<file path="src/rtl/prog_loader.sv">
// Boot loader: takes a length-prefixed byte stream, packs little-endian 32-bit
// words into instruction memory from address 0, then releases the core reset.
module prog_loader #(
  parameter int ADDR_W  = 10,
  parameter int TIMEOUT = 65535
) (
  input  logic              CLK,
  input  logic              RST,
  input  logic [7:0]        in_data,
  input  logic              in_valid,
  output logic              in_ready,
  output logic              mem_we,
  output logic [ADDR_W-1:0] mem_addr,
  output logic [31:0]       mem_wdata,
  output logic              cpu_rst,
  output logic              done,
  output logic              err
);

  typedef enum logic [2:0] {S_LEN_LO, S_LEN_HI, S_DATA, S_WRITE, S_DONE, S_ERR} state_t;

  localparam int          TW    = (TIMEOUT < 2) ? 1 : $clog2(TIMEOUT + 1);
  localparam logic [16:0] DEPTH = 17'(1) << ADDR_W;

  state_t              state_q, state_d;
  logic [15:0]         len_q, len_d;
  logic [1:0]          bidx_q, bidx_d;
  // One extra bit so a full-depth load never wraps before the last compare.
  logic [ADDR_W:0]     word_q, word_d, word_nxt;
  logic [31:0]         asm_q, asm_d;
  logic [TW-1:0]       tmo_q, tmo_d;
  logic                in_ready_q, in_ready_d;
  logic                mem_we_q, mem_we_d;
  logic [ADDR_W-1:0]   mem_addr_q, mem_addr_d;
  logic [31:0]         mem_wdata_q, mem_wdata_d;
  logic                cpu_rst_q, cpu_rst_d;
  logic                done_q, done_d;
  logic                err_q, err_d;

  logic        xfer, tmo_hit;
  logic [15:0] len_new;

  assign xfer     = in_valid & in_ready_q;
  assign tmo_hit  = (tmo_q == TW'(TIMEOUT - 1));
  assign len_new  = {in_data, len_q[7:0]};
  assign word_nxt = word_q + {{ADDR_W{1'b0}}, 1'b1};

  always_comb begin
    state_d     = state_q;
    len_d       = len_q;
    bidx_d      = bidx_q;
    word_d      = word_q;
    asm_d       = asm_q;
    tmo_d       = '0;
    mem_we_d    = 1'b0;
    mem_addr_d  = mem_addr_q;
    mem_wdata_d = mem_wdata_q;

    // Idle counter only matters once the frame has started.
    if (state_q == S_LEN_HI || state_q == S_DATA)
      tmo_d = xfer ? '0 : tmo_q + TW'(1);

    case (state_q)
      S_LEN_LO: if (xfer) begin
        len_d[7:0] = in_data;
        state_d    = S_LEN_HI;
      end
      S_LEN_HI: begin
        if (xfer) begin
          len_d[15:8] = in_data;
          if (len_new == 16'd0 || {1'b0, len_new} > DEPTH) state_d = S_ERR;
          else                                               state_d = S_DATA;
        end else if (tmo_hit) begin
          state_d = S_ERR;
        end
      end
      S_DATA: begin
        if (xfer) begin
          asm_d  = {in_data, asm_q[31:8]};
          bidx_d = bidx_q + 2'd1;
          if (bidx_q == 2'd3) begin
            state_d     = S_WRITE;
            mem_we_d    = 1'b1;
            mem_addr_d  = word_q[ADDR_W-1:0];
            mem_wdata_d = {in_data, asm_q[31:8]};
          end
        end else if (tmo_hit) begin
          state_d = S_ERR;
        end
      end
      S_WRITE: begin
        word_d  = word_nxt;
        state_d = (17'(word_nxt) == {1'b0, len_q}) ? S_DONE : S_DATA;
      end
      default: ;
    endcase

    in_ready_d = (state_d == S_LEN_LO) || (state_d == S_LEN_HI) || (state_d == S_DATA);
    cpu_rst_d  = (state_d != S_DONE);
    done_d     = (state_d == S_DONE);
    err_d      = (state_d == S_ERR);
  end

  always_ff @(posedge CLK or posedge RST) begin
    if (RST) begin
      state_q     <= S_LEN_LO;
      len_q       <= '0;
      bidx_q      <= '0;
      word_q      <= '0;
      asm_q       <= '0;
      tmo_q       <= '0;
      in_ready_q  <= 1'b0;
      mem_we_q    <= 1'b0;
      mem_addr_q  <= '0;
      mem_wdata_q <= '0;
      cpu_rst_q   <= 1'b1;
      done_q      <= 1'b0;
      err_q       <= 1'b0;
    end else begin
      state_q     <= state_d;
      len_q       <= len_d;
      bidx_q      <= bidx_d;
      word_q      <= word_d;
      asm_q       <= asm_d;
      tmo_q       <= tmo_d;
      in_ready_q  <= in_ready_d;
      mem_we_q    <= mem_we_d;
      mem_addr_q  <= mem_addr_d;
      mem_wdata_q <= mem_wdata_d;
      cpu_rst_q   <= cpu_rst_d;
      done_q      <= done_d;
      err_q       <= err_d;
    end
  end

  assign in_ready  = in_ready_q;
  assign mem_we    = mem_we_q;
  assign mem_addr  = mem_addr_q;
  assign mem_wdata = mem_wdata_q;
  assign cpu_rst   = cpu_rst_q;
  assign done      = done_q;
  assign err       = err_q;

endmodule

</file>
<file path="config.mk">
export PLATFORM = asap7
export DESIGN_NAME = prog_loader
export DESIGN_NICKNAME = d
export VERILOG_FILES = /design/src/rtl/prog_loader.sv
export SDC_FILE = /design/constraint.sdc
export NUM_CORES = 1
export LEC_CHECK = 0
export BUFFER_PORTS_ARGS = -buffer_cell BUFx2_ASAP7_75t_R
export CAP_MARGIN = 20
export CORE_AREA = 1.2 1.2 15 15.2
export CORNER = BC
export CTS_BUF_LIST = BUFx4_ASAP7_75t_R BUFx8_ASAP7_75t_R
export CTS_CLUSTER_SIZE = 14
export DETAILED_ROUTE_END_ITERATION = 16
export DIE_AREA = 0 0 16.2 16.4
export PLACE_DENSITY = 0.68
export SETUP_SLACK_MARGIN = 50.0
export SLEW_MARGIN = 0
export SYNTH_ARGS = -nofsm -noshare
export SYNTH_HDL_FRONTEND = slang
export SYNTH_SLANG_ARGS = --single-unit
</file>
<file path="constraint.sdc">
# times in ps, capacitances in fF
create_clock -name CLK -period 470 [get_ports CLK]
set_input_delay 70.5 -clock CLK [delete_from_list [all_inputs] [get_ports CLK]]
set_output_delay 70.5 -clock CLK [all_outputs]
set_load 0.5 [all_outputs]
</file>
# Word level (Yosys, flattened, before mapping)

Index checks and enable logic that the tools add are counted.

Register bits: 127
Latch bits: 0
Memory bits (writable): 0
ROM bits: 0
Input bits: 11
Word-level logic and storage cells: 54
Memories kept: 0

Add/sub/neg operators: 3
Multipliers: 0
Divide/modulo/power cells: 0
Magnitude comparators: 1
Equal/unequal tests: 11
Shift-type cells: 0
Multiplexer cells: 13
Bitwise gates (word level): 1
Reduce and logical (&&, ||, !) cells: 11

Operator list:

| operator                                              | number |
|---|---|
| two-way mux 16 bit                                    | 2 |
| two-way mux 3 bit                                     | 7 |
| adder 16 x 1 -> 16 bit (second input constant)        | 1 |
| == test 11 x 16 -> 1 bit                              | 1 |
| == test 16 bit (second input constant)                | 1 |
| > comparator 16 x 11 -> 1 bit (second input constant) | 1 |
| zero test 16 bit                                      | 1 |
| one-hot mux 3 bit (4 select lines)                    | 1 |
| adder 11 x 1 -> 11 bit (second input constant)        | 1 |
| == test 3 x 2 -> 1 bit (second input constant)        | 3 |
| == test 3 x 1 -> 1 bit (second input constant)        | 2 |
| == test 3 bit (second input constant)                 | 2 |
| zero test 3 bit                                       | 2 |
| AND reduction 2 bit                                   | 3 |
| logical OR 1 bit                                      | 4 |
| two-way mux 1 bit                                     | 3 |
| inequality test 3 bit (second input constant)         | 1 |
| AND reduction 3 bit                                   | 1 |
| adder 2 x 1 -> 2 bit (second input constant)          | 1 |
| == test 2 bit (second input constant)                 | 1 |
| AND 1 bit                                             | 1 |

# Longest topological paths before layout

Gate-level depths: netlist of run 1.

Depth after elaboration: 8
Gate-level depth with buffers: 12
Depth with buffers taken out: 9

# Least setup slack after synthesis of run 1

OpenSTA, ideal clock, no wires.

Kind: input -> register
From: input port in_valid
To: register err_q (netlist: err)
Data arrival time: 255.9 ps
Required time: 455.2 ps
Slack: 199.3 ps
Stages on the path: 11
Buffers on the path: 2
Cells stage by stage: INVx1 OR5x1 BUFx3 OR3x1 BUFx6f INVx4 NOR2x1 OA211x2 OA21x2 INVx3 AND3x2

Cells in the longest elaborated chain, start to end: 4

RTL lines:

| element                                     | RTL line   | source |
|---|---|---|
| from (decl)                                 | 10         | `input logic in_valid,` |
| AND 1 bit *                                 | 43         | `assign xfer = in_valid & in_ready_q;` |
| two-way mux 3 bit, on equally long branches | 78, 64, 69 |  |
| one-hot mux 3 bit (4 select lines) *        | 63         | `case (state_q)` |
| named net state_d[0]                        | 25         | `state_t state_q, state_d;` |
| == test 3 bit *                             | 101        | `err_d = (state_d == S_ERR);` |
| named net err_d                             | 38         | `logic err_q, err_d;` |
| to (signal assigned)                        | 132        | `err_q <= err_d;` |
| to (decl)                                   | 38         |  |

The timed path passes the listed nets; every way through them passes the cells marked *.
A chain may end at the register's enable or synchronous reset.

# Worst setup path after layout of run 1

From: register state_q[2]
To: register err_q (netlist: err)

RTL lines:

| element                                              | RTL line | source |
|---|---|---|
| from (decl)                                          | 25       |  |
| from (signal assigned)                               | 120      | `state_q <= state_d;` |
| == test 3 x 2 -> 1 bit, or another cell as far along | 63       |  |
| one-hot mux 3 bit (4 select lines) *                 | 63       |  |
| named net state_d[0]                                 | 25       |  |
| == test 3 bit *                                      | 101      |  |
| named net err_d                                      | 38       |  |

Marks and branches as above.

==> flow_summary.ini, run 1 <==
[outcome]
status = completed

[sta]
setup_viol_count_final = 0
finClkSkew_ps = 3.48
finalSetupTns_ps = 0
fmax_mhz = 2650
slew_headroom_pct = 41.4
finalHoldViolCount = 0
tightest_slew_ps = 187
period_share_pct = 80.3
fin_crit_ps = 378
fin_ws_ps = 92.4
rsz0062_at_grt = no
drv_slew = 0

[finish]
final_cells = 816
layout.core_utilization_pct = 51.7
nFillCells = 964
diodes = 0
nets = 715
layout-drive-gt1-share_pct = 32.8
areaGrowthSynthToFinish_pct = 17.1

[yosys]
async_flop_share_pct = 100
avgSynthCellArea_sq_um = 0.156
synth_commonest_cells = 119 x DFFASRHQNx1, 76 x NAND2x1, 71 x OA21x2, 62 x INVx1, 25 x AND2x2
synth_cells = 535
synthDistinctLibCells = 32
yosys_register_bits = 119
synth_area_leader_cell = DFFASRHQNx1
yosysWarningCount = 1
synth_ff_type = DFFASRHQNx1
synth_area_sq_um = 83.4
synthTopCellsByArea = DFFASRHQNx1 54%, OA21x2 8.7%, NAND2x1 8.0%, INVx1 3.3%, XOR2x2 2.7%
yosysMostFrequentCell = DFFASRHQNx1
ys_seq_area_share_pct = 54.1
synth_top_area_share_pct = 54.1

[routing]
dr.pass1.iters = 3
vias = 5198
routedWlPerCell_um = 1.76
drc = 0
drt_iter0_drc = 92
detail_route.vias_per_cell = 6.37
routed_wl_um = 1440
ant_nets = 0

[cts]
cts_buffer_depth = 2
cts.repair.resized = 0
path_clk_slew_ps = 11
clkSinkCount = 119
clk_latency_ps = 57
cts_made_buffers = 17
cts_hold_buf = 0
clockRootBuffer = BUFx4
cts_tree = built
cts_setup_buffers = 0
h-tree-depth = 4

[pwr]
switching_power_mw = 0.190
intPower_mw = 0.504
comb_power_share_pct = 8.3
swShare_pct = 27.4
ir_worst_vdd_v = 0.00231
powerDensity_mw_per_mm2 = 7100
total_power_mw = 0.693
seqPwrFrac_pct = 44.3
cellLeakagePower_nw = 47.4
p_clk_share_pct = 47.4

[floorplanning]
start_util_pct = 44.2
core_sq_um = 189
top_level_ports = 58
die_w_um = 16.2
die_area_sq_um = 266
die_h_um = 16.4
rows = 51

[worst_hold_path]
hold_path.class = primary input to register

[grt]
grt_max_degree = 87
grt_first_pass_wirelength_um = 2390
grt_pass1_vias = 4884
globalRoute.totalOverflow = 0
track_usage_pct = 6.94

[placement]
globalplace.congestion = 0.555
dp_slack_ps = 76.1
dpl.cell_count = 787
place_hpwl_um = 1000
port_buffers = 57

[critical_path]
cp_max_fo = 71
cp.required_ps = 511
worstPathArrival_ps = 419
end_kind = register
critPathKind = register to register
start_kind = register

[run]
cap_violations = 0
cells by family (layout without fill, tap and decap cells):
| family | Yosys count | in the layout | synth area share, % |
|---|---|---|---|
| AO/OA/AOI/OAI | 114 | 114 | 14.9 |
| XOR/XNOR | 27 | 27 | 5.19 |
| buffers and inverters | 92 | 153 | 6.07 |
| flip-flops | 119 | 119 | 54.1 |
| other | 1 | 119 | 0.0524 |
| AND/OR/NAND/NOR | 182 | 182 | 19.7 |
stage by stage:
stage / cell area [sq um] / hold slack, ps
2_1_floorplan: 88.6 / 41.6
3_3_place_gp: 93.8 / 43.0
3_5_place_dp: 93.8 / 43.3
4_1_cts: 97.6 / 32.3
5_1_grt: 97.6 / 30.8
6_report: 97.6 / 34.4
metal layers:
layer  up-vias  GRT usage [%]  wire [um]
M7           -              0          0
M6           0              0          0
M5           0           1.86         32
M4          43           2.57        105
M3         219           13.7        715
M2        2983           15.9        584
M1        1953              -          -
cells in the final DEF, fill, tap and decap left out, drive strengths merged, types with 4 or more instances in the layout:
cell type	instances
AND4	4
OA211	5
NAND2	76
AO21	4
OR4	11
OR2	10
OA21	71
INV	75
NOR2	11
OAI21	9
BUF	78
XOR2	14
XNOR2	13
TIEHI	119
OR3	22
AND2	25
AOI21	18
AND3	16
DFFASRHQN	119
worst paths after layout:
| check | start | end | slack (ps) | cells after the start |
|---|---|---|---|---|
| worst max-delay path | state_q[2] | err | 92 | 9 |
| worst min register to register | asm_q[17] | asm_q[9] | 41 | 1 |
| worst min-delay path | in_data[4] | mem_wdata[28] | 34 | 2 |
| min in group asynchronous | RST | mem_addr[9] | 36 | 2 |
| max in group asynchronous | RST | tmo_q[4] | 321 | 3 |
| worst max register to register | state_q[2] | err | 92 | 9 |
power groups by stage:
stage | clock (mW) | combinational [mW] | sequential [mW]
after floorplan | 0 | 0.0414 | 0.315
after global placement | 0 | 0.0569 | 0.313
after detailed placement | 0 | 0.0575 | 0.313
after CTS | 0.332 | 0.0577 | 0.307
after global routing | 0.345 | 0.0615 | 0.308
final | 0.329 | 0.0575 | 0.307
worst max-delay path: stages, from the launching register on:
cell and delay [ps]:
DFFASRHQNx1 46, INVx1 35, OR5x1 42, OR3x1 64, INVx4 66, NOR2x1 21, OA211x2 34, OA21x2 23
INVx3 7, AND3x2 19
final cells by class:
cell class | instances | area (sq um) | area share (%)
clock buffers | 19 | 3.11 | 3.18
clock inverters | 10 | 0.714 | 0.732
inverters | 65 | 2.95 | 3.02
multi-input cells | 323 | 33.2 | 34.0
flip-flops and latches | 119 | 45.1 | 46.2
well taps | 102 | 2.97 | 3.05
tie cells | 119 | 5.21 | 5.33
repair buffers | 59 | 4.39 | 4.49
flip-flops by register name (all words and copies together), names as in the netlist:
register,flops
state_q,3
word_q,11
asm_q,24
cpu_rst,1
mem_we,1
mem_wdata,32
len_q,16
done,1
err,1
in_ready,1
tmo_q,16
bidx_q,2
mem_addr,10
(Power assumes the default switching activity.)
==> run 2: changes to the inputs <==
==> constraint.sdc (replaced) <==
# times in ps, capacitances in fF
create_clock -name CLK -period 390 [get_ports CLK]
set_input_delay 58.5 -clock CLK [delete_from_list [all_inputs] [get_ports CLK]]
set_output_delay 58.5 -clock CLK [all_outputs]
set_load 0.5 [all_outputs]
==> run 2 against run 1 <==
Die area stayed put; sequential share of layout area is 0.38 points lower; non-clock buffer count is 3 higher; first-iteration DRC count grew 32%; largest power group unchanged; core utilization grew 0.43 points; sequential cell count did not move; routed wire length increased by 2.6%; critical path depth decreased by 3; largest cell class unchanged.
==> flow_summary.ini, run 2 (same netlist as run 1, synthesis figures left out) <==
[critical_path]
cp.required_ps = 432
crit_buf_inv = 3
end_kind = register
cpLargestDelayFamily = buffers and inverters
worstPathArrival_ps = 357
slowest_stage = DFFASRHQNx1
cpPeakStageDelay_ps = 47
cp_max_fo = 70
critPathKind = register to register
worstPathCellList = INVx1 -> OR5x1 -> OR3x1 -> INVx4 -> BUFx3 -> OA21x2
start_kind = register

[pwr]
powerDensity_mw_per_mm2 = 8900
ir_worst_vdd_v = 0.00293
total_power_mw = 0.876
cellLeakagePower_nw = 48.2

[routing]
drt_iter0_drc = 121
vias = 5250
drc = 0
routed_wl_um = 1480
routedWlPerCell_um = 1.80
dr.pass1.iters = 2
ant_nets = 0
detail_route.vias_per_cell = 6.39

[sta]
tightest_slew_ps = 220
finalSetupTns_ps = 0
finClkSkew_ps = 3.87
period_share_pct = 80.7
drv_slew = 0
fin_ws_ps = 75.3
finalHoldViolCount = 0
setup_viol_count_final = 0
fin_crit_ps = 315
rsz0062_at_grt = no
fmax_mhz = 3180
slew_headroom_pct = 31.2

[cts]
cts_tree = built
h-tree-depth = 4
cts_setup_buffers = 0
cts_hold_buf = 0
clk_latency_ps = 58
path_clk_slew_ps = 12
cts_buffer_depth = 2
cts_made_buffers = 17
clockRootBuffer = BUFx4
cts.repair.resized = 0
clkSinkCount = 119

[floorplanning]
start_util_pct = 44.2
die_area_sq_um = 266
core_sq_um = 189
die_h_um = 16.4
die_w_um = 16.2
top_level_ports = 58
rows = 51

[finish]
layout_common_cells = 119 x DFFASRHQNx1, 119 x TIEHIx1, 76 x NAND2x1, 71 x OA21x2, 61 x INVx1
diodes = 0
layout-drive-gt1-share_pct = 33.2
areaGrowthSynthToFinish_pct = 18.0
largest_reg_flops = 32
nets = 718

[grt]
globalRoute.totalOverflow = 0
grt_max_degree = 78
grt_pass1_vias = 4933
track_usage_pct = 7.10
grt_first_pass_wirelength_um = 2410

[placement]
port_buffers = 57
place_hpwl_um = 1030
globalplace.congestion = 0.537
dp_slack_ps = 93.5

[outcome]
status = completed

[worst_hold_path]
hold_path.class = primary input to asynchronous set/reset pin

[run]
cap_violations = 0
## run 2: changes by cell type in the layout (fill, tap and decap cells not counted)
cell	change
BUFx3	+3
BUFx8	+4
INVx2	-1
INVx3	-1
INVx4	+1
INVx5	-1
## run 2: worst paths after layout
check	start	to	slack (ps)	depth (start not counted)
setup / recovery	state_q[2]	mem_addr[2]	75	6
hold / removal	RST	mem_addr[9]	17	2
setup reg to reg	state_q[2]	mem_addr[2]	75	6
hold reg to reg	asm_q[17]	asm_q[9]	41	1
max in group asynchronous	RST	len_q[14]	282	3
min in group CLK	in_data[4]	mem_wdata[28]	20	2
## run 2: layout make-up
class / count / area (sq um)
clock inverter: 8 / 0.569
timing repair buffer: 62 / 4.65
clock buffer: 23 / 3.81
inverter: 65 / 2.95
tap: 102 / 2.97
sequential: 119 / 45.1
multi-input combinational: 323 / 33.2
tie: 119 / 5.21
fill: 992 / 90.4
## run 2: worst register-to-register path: stages, from the launching register on
cell         delay [ps]
DFFASRHQNx1          47
INVx1                36
OR5x1                43
OR3x1                30
INVx4                 8
BUFx3                45
OA21x2               89
## run 2: metrics by stage
stage	hold slack, ps	area, sq um	util (%)	instances
floorplan	41.6	88.6	-	653
global placement	43.1	94.1	49.8	790
detailed placement	42.9	94.1	49.8	790
CTS	18.1	98.5	52.1	821
global route	16.1	98.5	52.1	821
finish	17.4	98.5	52.1	821
## run 2: where the power goes
group	internal (mW)	switching (mW)
Sequential	0.361	0.00989
Clock	0.259	0.177
Combinational	0.0310	0.0386
Total	0.650	0.226
## run 2: per-layer routing
metal  up-vias  wire length, um  global-route usage, %
M7           -                0                      0
M6           0                0                      0
M5           0               33                   1.98
M4          50              110                   2.46
M3         247              739                   14.0
M2        2992              592                   16.4
M1        1961                -                      -
